==> src/rtl/blvds_link_ctrl.sv <==
// blvds_link_ctrl
//   Half-duplex frame controller sitting upstream of a bus-LVDS transceiver.
//   Serializes words into framed bit streams (preamble, start, data LSB first,
//   even parity, stop), owns bus direction and turnaround, and deserializes
//   and checks incoming frames while the bus is released.
//
// Ports
//   clk, reset          single clock, synchronous active-high reset
//   tx_data/tx_valid    word to send; tx_ready (registered) accepts it
//   rx_data/rx_valid    last received payload, one-cycle completion pulse
//   rx_err              parity or stop error, qualified by rx_valid
//   busy                controller is not idle
//   doutp/oe            registered serial bit and drive enable to transceiver
//   din                 received bit from transceiver (0 while oe=1)
module blvds_link_ctrl #(
    parameter int DATA_W   = 8,
    parameter int BIT_CYC  = 4,
    parameter int TURN_CYC = 2
) (
    input  logic              clk,
    input  logic              reset,
    input  logic [DATA_W-1:0] tx_data,
    input  logic              tx_valid,
    output logic              tx_ready,
    output logic [DATA_W-1:0] rx_data,
    output logic              rx_valid,
    output logic              rx_err,
    output logic              busy,
    output logic              doutp,
    output logic              oe,
    input  logic              din
);

    localparam int CNT_W  = $clog2(BIT_CYC + TURN_CYC + 1);
    localparam int BITS_W = $clog2(DATA_W + 3);

    localparam logic [CNT_W-1:0]  BIT_LAST  = CNT_W'(BIT_CYC - 1);
    localparam logic [CNT_W-1:0]  HALF_LAST = CNT_W'(BIT_CYC / 2 - 1);
    localparam logic [CNT_W-1:0]  TURN_LAST = CNT_W'(TURN_CYC - 1);
    localparam logic [CNT_W-1:0]  CNT_ONE   = CNT_W'(1);
    localparam logic [BITS_W-1:0] TX_LAST   = BITS_W'(DATA_W + 2);
    localparam logic [BITS_W-1:0] RX_LAST   = BITS_W'(DATA_W);
    localparam logic [BITS_W-1:0] BITS_ONE  = BITS_W'(1);

    typedef enum logic [2:0] {
        IDLE,
        TX_PRE,
        TX_SHIFT,
        TX_TURN,
        RX_START,
        RX_SHIFT,
        RX_STOP
    } state_t;

    state_t              state_q, state_d;
    logic [CNT_W-1:0]    cnt_q, cnt_d;
    logic [BITS_W-1:0]   bit_cnt_q, bit_cnt_d;
    logic [CNT_W-1:0]    hi_cnt_q, hi_cnt_d;
    logic                armed_q, armed_d;
    logic                sync1_q, sync1_d;
    logic                dsync_q, dsync_d;
    logic                dsync_prev_q, dsync_prev_d;
    logic [DATA_W+2:0]   tx_sh_q, tx_sh_d;
    logic [DATA_W:0]     rx_sh_q, rx_sh_d;
    logic [DATA_W-1:0]   rx_data_q, rx_data_d;
    logic                rx_valid_q, rx_valid_d;
    logic                rx_err_q, rx_err_d;
    logic                tx_ready_q, tx_ready_d;
    logic                busy_q, busy_d;
    logic                doutp_q, doutp_d;
    logic                oe_q, oe_d;

    logic                edge_det;
    logic                armed_clr;

    always_comb begin
        state_d      = state_q;
        cnt_d        = cnt_q + CNT_ONE;
        bit_cnt_d    = bit_cnt_q;
        hi_cnt_d     = '0;
        armed_d      = armed_q;
        sync1_d      = din;
        dsync_d      = sync1_q;
        dsync_prev_d = dsync_q;
        tx_sh_d      = tx_sh_q;
        rx_sh_d      = rx_sh_q;
        rx_data_d    = rx_data_q;
        rx_valid_d   = 1'b0;
        rx_err_d     = rx_err_q;
        doutp_d      = doutp_q;
        oe_d         = oe_q;
        armed_clr    = 1'b0;

        edge_det = armed_q & dsync_prev_q & ~dsync_q;

        case (state_q)
            IDLE: begin
                cnt_d     = '0;
                bit_cnt_d = '0;
                if (edge_det) begin
                    state_d = RX_START;
                end else if (tx_valid && tx_ready_q) begin
                    state_d = TX_PRE;
                    tx_sh_d = {1'b1, ^tx_data, tx_data, 1'b0};
                    oe_d    = 1'b1;
                    doutp_d = 1'b1;
                end
            end
            TX_PRE: begin
                if (cnt_q == BIT_LAST) begin
                    state_d = TX_SHIFT;
                    cnt_d   = '0;
                    doutp_d = tx_sh_q[0];
                end
            end
            TX_SHIFT: begin
                if (cnt_q == BIT_LAST) begin
                    cnt_d = '0;
                    if (bit_cnt_q == TX_LAST) begin
                        state_d = TX_TURN;
                        oe_d    = 1'b0;
                        doutp_d = 1'b1;
                    end else begin
                        bit_cnt_d = bit_cnt_q + BITS_ONE;
                        tx_sh_d   = tx_sh_q >> 1;
                        doutp_d   = tx_sh_q[1];
                    end
                end
            end
            TX_TURN: begin
                if (cnt_q == TURN_LAST) begin
                    state_d   = IDLE;
                    armed_clr = 1'b1;
                end
            end
            RX_START: begin
                if (cnt_q == HALF_LAST) begin
                    cnt_d   = '0;
                    state_d = dsync_q ? IDLE : RX_SHIFT;
                end
            end
            RX_SHIFT: begin
                if (cnt_q == BIT_LAST) begin
                    cnt_d   = '0;
                    rx_sh_d = {dsync_q, rx_sh_q[DATA_W:1]};
                    if (bit_cnt_q == RX_LAST) begin
                        state_d = RX_STOP;
                    end else begin
                        bit_cnt_d = bit_cnt_q + BITS_ONE;
                    end
                end
            end
            RX_STOP: begin
                if (cnt_q == BIT_LAST) begin
                    state_d    = IDLE;
                    rx_valid_d = 1'b1;
                    rx_data_d  = rx_sh_q[DATA_W-1:0];
                    // Data plus parity has odd weight exactly when parity is wrong.
                    rx_err_d   = (^rx_sh_q) | ~dsync_q;
                    armed_clr  = 1'b1;
                end
            end
            default: begin
                state_d = IDLE;
            end
        endcase

        // Arm after BIT_CYC consecutive high samples while idle.
        if (state_q == IDLE && dsync_q) begin
            if (hi_cnt_q == BIT_LAST) begin
                hi_cnt_d = hi_cnt_q;
                armed_d  = 1'b1;
            end else begin
                hi_cnt_d = hi_cnt_q + CNT_ONE;
            end
        end
        if (armed_clr) begin
            armed_d = 1'b0;
        end

        // tx_ready is registered, so the falling edge that edge_det will see
        // next cycle is predicted from the synchronizer stages (dsync high,
        // first stage already low); this keeps tx_ready low in the edge cycle.
        tx_ready_d = (state_d == IDLE) & ~(armed_d & dsync_q & ~sync1_q);
        busy_d     = (state_d != IDLE);
    end

    always_ff @(posedge clk) begin
        if (reset) begin
            state_q      <= IDLE;
            cnt_q        <= '0;
            bit_cnt_q    <= '0;
            hi_cnt_q     <= '0;
            armed_q      <= 1'b0;
            sync1_q      <= 1'b1;
            dsync_q      <= 1'b1;
            dsync_prev_q <= 1'b1;
            tx_sh_q      <= '0;
            rx_sh_q      <= '0;
            rx_data_q    <= '0;
            rx_valid_q   <= 1'b0;
            rx_err_q     <= 1'b0;
            tx_ready_q   <= 1'b0;
            busy_q       <= 1'b0;
            doutp_q      <= 1'b1;
            oe_q         <= 1'b0;
        end else begin
            state_q      <= state_d;
            cnt_q        <= cnt_d;
            bit_cnt_q    <= bit_cnt_d;
            hi_cnt_q     <= hi_cnt_d;
            armed_q      <= armed_d;
            sync1_q      <= sync1_d;
            dsync_q      <= dsync_d;
            dsync_prev_q <= dsync_prev_d;
            tx_sh_q      <= tx_sh_d;
            rx_sh_q      <= rx_sh_d;
            rx_data_q    <= rx_data_d;
            rx_valid_q   <= rx_valid_d;
            rx_err_q     <= rx_err_d;
            tx_ready_q   <= tx_ready_d;
            busy_q       <= busy_d;
            doutp_q      <= doutp_d;
            oe_q         <= oe_d;
        end
    end

    assign tx_ready = tx_ready_q;
    assign rx_data  = rx_data_q;
    assign rx_valid = rx_valid_q;
    assign rx_err   = rx_err_q;
    assign busy     = busy_q;
    assign doutp    = doutp_q;
    assign oe       = oe_q;

endmodule

==> config.mk <==
export PLATFORM = asap7
export DESIGN_NAME = blvds_link_ctrl
export DESIGN_NICKNAME = d
export VERILOG_FILES = /design/src/rtl/blvds_link_ctrl.sv
export SDC_FILE = /design/constraint.sdc
export NUM_CORES = 1
export LEC_CHECK = 0
export BUFFER_PORTS_ARGS = -buffer_cell BUFx4_ASAP7_75t_R
export CORE_MARGIN = 1.2
export CORE_UTILIZATION = 50
export CORNER = TC
export DETAILED_ROUTE_END_ITERATION = 6
export HOLD_SLACK_MARGIN = 6.0
export PLACE_DENSITY = 0.68
export SLEW_MARGIN = 10
export SYNTH_ARGS = -nofsm -noshare
export SYNTH_HDL_FRONTEND = slang
export SYNTH_SLANG_ARGS = --single-unit
==> constraint.sdc <==
# times in ps, capacitances in fF
create_clock -name clk -period 310 [get_ports clk]
set_clock_uncertainty 20 [all_clocks]
set_input_delay 15.5 -clock clk [delete_from_list [all_inputs] [get_ports clk]]
set_output_delay 15.5 -clock clk [all_outputs]
set_load 3 [all_outputs]
Yosys cells after proc, flatten, opt, wreduce, memory -nomap -nowiden
Cells that the tools add are included.

cells by class
  add/subtract/negate cells = 3
  multipliers = 0
  div/mod/pow operators = 0
  magnitude comparators = 0
  equal/unequal tests = 19
  shift-type cells = 0
  muxes and demuxes = 40
  bitwise gates (word level) = 11
  reduce and logical (&&, ||, !) cells = 19

operator list
  operator                                                          count
  11-bit two-way mux                                                4
  3-bit two-way mux                                                 13
  11-bit case mux with 2 select lines                               1
  3-bit case mux with 7 select lines                                1
  5-bit AND reduction                                               4
  4-bit two-way mux                                                 4
  2-bit inequality test (second input constant)                     8
  3-bit by 2-bit == test with 1-bit output (second input constant)  4
  1-bit two-way mux                                                 12
  4-bit case mux with 3 select lines                                1
  3-bit == test (second input constant)                             3
  3-bit case mux with 3 select lines                                1
  3-bit nonzero test                                                3
  9-bit XOR reduction                                               1
  4-bit == test (second input constant)                             2
  8-bit XOR reduction                                               1
  3-bit by 1-bit adder with 3-bit output (second input constant)    2
  3-bit by 1-bit == test with 1-bit output (second input constant)  2
  3-bit logical NOT                                                 2
  1-bit bitwise AND                                                 5
  1-bit NOT                                                         5
  4-bit by 1-bit adder with 4-bit output (second input constant)    1
  1-bit case mux with 2 select lines                                2
  2-bit AND reduction                                               2
  other kinds (6)                                                   8

word-level totals
  bits in registers = 51
  latch bits = 0
  memory bits (writable) = 0
  memory bits (read-only) = 0
  bits of input ports = 12
  output and inout port bits = 14
  logic and storage cells = 109
  memories = 0

Longest topological paths before layout
  depth after elaboration = 8
  gate-level depth with buffers = 8
  mapped depth without buffers = 6

Worst setup path after synthesis
No wires, ideal clock.

  path kind = register to register
  from = reg state_q[2]
  to = reg bit_cnt_q[0]
  library setup time = 16.8 ps
  arrival = 257.8 ps
  data required time = 273.2 ps
  path slack = 15.4 ps
  stages on the path, launching flop included = 8
  buffers on the path = 1
  period minus slack after synthesis = 294.6 ps
  cell sequence = DFFHQNx1 INVx4 AND3x2 AND3x1 BUFx6f AOI21x1 XOR2x2 AND2x2

between the ends
  cells in the longest elaborated chain, start to end = 3
  elaborated cells between the ends (all ways) = 10
  those cells by class = 6 x eq/ne; 1 x mux; 3 x reduce/logical

RTL lines
  item                                                                          line  source
  from (decl)                                                                   55    state_t state_q, state_d;
  from (signal assigned)                                                        208   state_q <= state_d;
  3-bit == test, or another cell as far along                                   96    case (state_q)
  2-bit inequality test (no source line) or 3-bit nonzero test (tied branches)  n/a
  5-bit AND reduction (no source line)                                          n/a
  to (signal assigned)                                                          210   bit_cnt_q <= bit_cnt_d;
  to (decl)                                                                     57    logic [BITS_W-1:0] bit_cnt_q, bit_cnt_d;

Several ways; a longest one is shown, not always the timed one.
A chain may end at the register's enable or synchronous reset.

Final worst setup path
  from = reg state_q[1]
  to = reg bit_cnt_q[3]

Same word-level chain as after synthesis.

==> metrics.md <==
| Metric | Value |
|---|---|
| Status | `complete, no violations` |
| Critical path class | `flip-flop to flip-flop` |
| Final setup violation count | `0` |
| Count of cell types in the netlist | `33` |
| Total Wirelength | `640 um` |
| Die X | `11.2 um` |
| Setup crit end | `bit_cnt_q[3]` |
| Buffers & Inverters on Critical Path | `1` |
| Summed area of non-filler cells in the final layout | `45.4 um^2` |
| Worst reg2reg setup slack | `10 ps` |
| Number of top-level design ports | `26` |
| Worst ir drop on vdd | `2.76 mV` |
| Mean instance size in the synthesized netlist | `0.128 um^2` |
| Initial core utilization | `0.530` |
| Routed wire length per instance | `1.52 um` |
| Sequence of cells on the critical path | `BUFx3 > AO21x1 > OA211x2 > AOI21x1 > OA211x2 > AO21x2` |
| Standard cell core area | `72.8 um^2` |
| Number of sinks driven by the clock tree | `51` |
| Total number of H-tree levels | `2` |
| Library cell used as clock root buffer | `BUFx2` |
| Die height | `11.2 um` |
| Reg2reg path depth | `6` |
| Via-to-Cell Ratio | `6.48` |
| Signal arrival time at the worst endpoint | `327 ps` |
| Reg2reg start | `state_q[1]` |
| Capture point of the worst reg-to-reg path | `bit_cnt_q[3]` |
| Cell taking the most area after synthesis | `DFFHQNx1` |
| Worst-path fanout max | `8` |
| Antenna fix cells | `0` |
| Pin count of the biggest net entering global routing | `33` |
| Slew Limit Fails | `0` |
| Maxcap violations | `0` |
| Number of flip-flops and latches in the synthesized netlist | `51` |
| Post-Synthesis Cell Area | `38.6 um^2` |
| Remaining routing DRC violations | `0` |
| Clock-pin transition on the worst setup and hold timing paths | `48 ps` |
| Hold wc startpoint | `tx_data[1]` |
| CTS tree | `done` |
| Latest clock arrival within the worst-skew pair | `58 ps` |
| Final Hold Violating Endpoints | `0` |
| Delay-heaviest family, CP | `compound AO/OA/AOI/OAI gates` |
| CP Launch Point | `state_q[1]` |
| CTS Buf Count | `5` |
| Startpoint type of the worst setup path | `flip-flop` |
| Total number of nets in the final design | `369` |
| Data required time of the critical path | `337 ps` |
| Mapped Nets | `313` |
| Layout cell share with drive strength beyond 1 | `0.402` |
| Wire length of the first global-routing pass | `1080 um` |
| Fin crit share | `0.967` |
| Post-Syn Instances | `301` |
| Total overflow reported by the global router | `0` |
| Number of filler cells placed in the layout | `422` |
| Worst hold stages | `4` |
| Row cnt | `31` |
| Number of cells upsized or downsized after cts | `0` |
| Most Frequent Cell on Critical Path | `OA211x2` |
| Fraction of synthesized cell area taken by the top area cell type | `0.385` |
| Max Buffers Root-to-Sink | `2` |
| Register cell area after layout | `14.9 um^2` |
| Tightest slew margin relative to the limit | `0.779` |
| Unrepaired setup endpoints after global routing | `no` |
| Hold WC Path Type | `primary input to flip-flop` |
| Largest stage delay on the critical path | `80 ps` |
| Multi-input combinational cell area | `20.4 um^2` |
| Lkg Pwr | `44.7 nW` |
| Overall fraction of global-route tracks in use | `0.0650` |
| Number of warnings issued by yosys | `1` |
| Power density over the cells | `8300 nW/um^2` |
| Full die area | `125 um^2` |
| Instance count on the critical path | `6` |
| Sum of net half-perimeters after detailed placement | `466 um` |
| Post-synthesis sequential area ratio | `0.385` |
| Final Core Density | `0.625` |
| Max Clk Rate | `3340 MHz` |
| Number of global-route vias before repair | `2521` |
| Count of buffers inserted at the top-level ports | `25` |
| Pin slew with the least headroom to its limit | `70.6 ps` |
| Area post-placement | `43.3 um^2` |
| Layout overhead on the synthesized area | `17.8%` |
| Min Tclk post-route | `300 ps` |
| Router iterations before antenna repair | `2` |
| Via count of the routed design | `2722` |
| Summed negative setup slack over all endpoints | `0 ps` |
| Initial detailed-routing violation count | `78` |
| Critical path endpoint category | `flip-flop` |
| Final weighted congestion in routability-driven placement | `0.562` |
| Cells taking the most area after synthesis | `DFFHQNx1 (39%), OA211x2 (11%), NAND2x1 (8.6%), NOR2x1 (5.0%), XNOR2x2 (5.0%)` |
| Master of the slowest instance on the critical path | `DFFHQNx1` |
| DRT antenna net count | `0` |
## per-layer routing
layer / wire length, um / part of all wire / track usage / vias to the layer above
M7: 0 / 0 / 0 / -
M6: 0 / 0 / 0 / 0
M5: 18 / 0.028 / 0.0164 / 0
M4: 60 / 0.094 / 0.0200 / 16
M3: 300 / 0.47 / 0.127 / 129
M2: 260 / 0.41 / 0.153 / 1458
M1: - / - / - / 1119
## where the power goes
group / switching [W] / leakage (nW) / internal [W] / total (W)
sequential: 0.00000774 / 11.2 / 0.000207 / 0.000214
clock: 0.0000631 / 0.563 / 0.0000225 / 0.0000856
combinational: 0.0000349 / 32.9 / 0.0000423 / 0.0000773
total: 0.000106 / 44.7 / 0.000271 / 0.000377
## through the flow
step	hold slack (ps)	worst slack, ps	std cells	power (W)
after floorplan	5.62	15.4	301	0.000280
after global placement	29.5	23.6	390	0.000295
after detailed placement	29.9	19.3	390	0.000296
after CTS	6.43	11.8	416	0.000378
after global routing	6.22	2.97	420	0.000389
final	8.14	10.2	420	0.000377
## registers in the layout, indices dropped and copies added (netlist names), 3 cells and up
signal	cells
bit_cnt_q	4
cnt_q	3
hi_cnt_q	3
rx_data	8
rx_sh_q	9
state_q	3
tx_sh_q	11
## cell usage after synthesis, drive strengths merged
master and count:
AND2 5, AND3 12, AND4 2, AND5 1, AO21 21, AO211 1
AO221 1, AO32 3, AOI21 5, AOI211 3, AOI22 1, BUF 20
DFFHQN 51, INV 36, NAND2 38, NOR2 23, OA21 4, OA211 35
OAI21 1, OR2 3, OR3 14, OR4 2, OR5 2, XNOR2 15
XOR2 2
## cell usage in the layout (no fill, tap or decap), types with 4 or more instances in the layout
| cell type | n |
|---|---|
| AND2x2 | 5 |
| OR3x1 | 14 |
| XNOR2x2 | 12 |
| BUFx3 | 20 |
| OA21x2 | 4 |
| AOI21x1 | 5 |
| OA211x2 | 35 |
| BUFx2 | 28 |
| DFFHQNx1 | 51 |
| AND3x1 | 11 |
| INVx1 | 34 |
| AO21x1 | 20 |
| BUFx4 | 25 |
| NAND2x1 | 38 |
| NOR2x1 | 22 |
## cell type report
cell class | count | share of cell area
clock buffer | 6 | 0.00962
clock inverter | 2 | 0.00321
inverter | 36 | 0.0359
multi-input combinational | 194 | 0.448
sequential | 51 | 0.327
tap | 62 | 0.0398
timing repair buffer | 69 | 0.136
## cells by family (layout without fill, tap and decap cells)
logic type                Yosys count  count (layout)  synth area share
DFF                                51              51             0.385
xor gates and xnor gates           17              17            0.0718
buffers and inverters              56             113            0.0873
AOI/OAI and AO/OA                  75              75             0.219
and+or+nand+nor                   102             102             0.237
## worst reg2reg max path, delay by kind of cell, from the launching register on
family | cells | stage delay [ps]
buf+inv | 1 | 37
flops | 1 | 80
compound gates | 5 | 153
## worst min path at each step
| stage | slack (ps) | endpoint |
|---|---|---|
| after floorplan | 6 | dsync_d |
| after global placement | 30 | tx_sh_q[0] |
| after detailed placement | 30 | tx_sh_q[0] |
| after CTS | 6 | tx_sh_q[5] |
| after global routing | 6 | tx_sh_q[2] |
| final | 8 | tx_sh_q[2] |
## repair_timing
item / in CTS / in global routing
setup buffers: 0 / 0
endpoints found under the hold margin: 20 / 4
hold buffers: 18 / 4
Power figures use the tool's default switching activity.
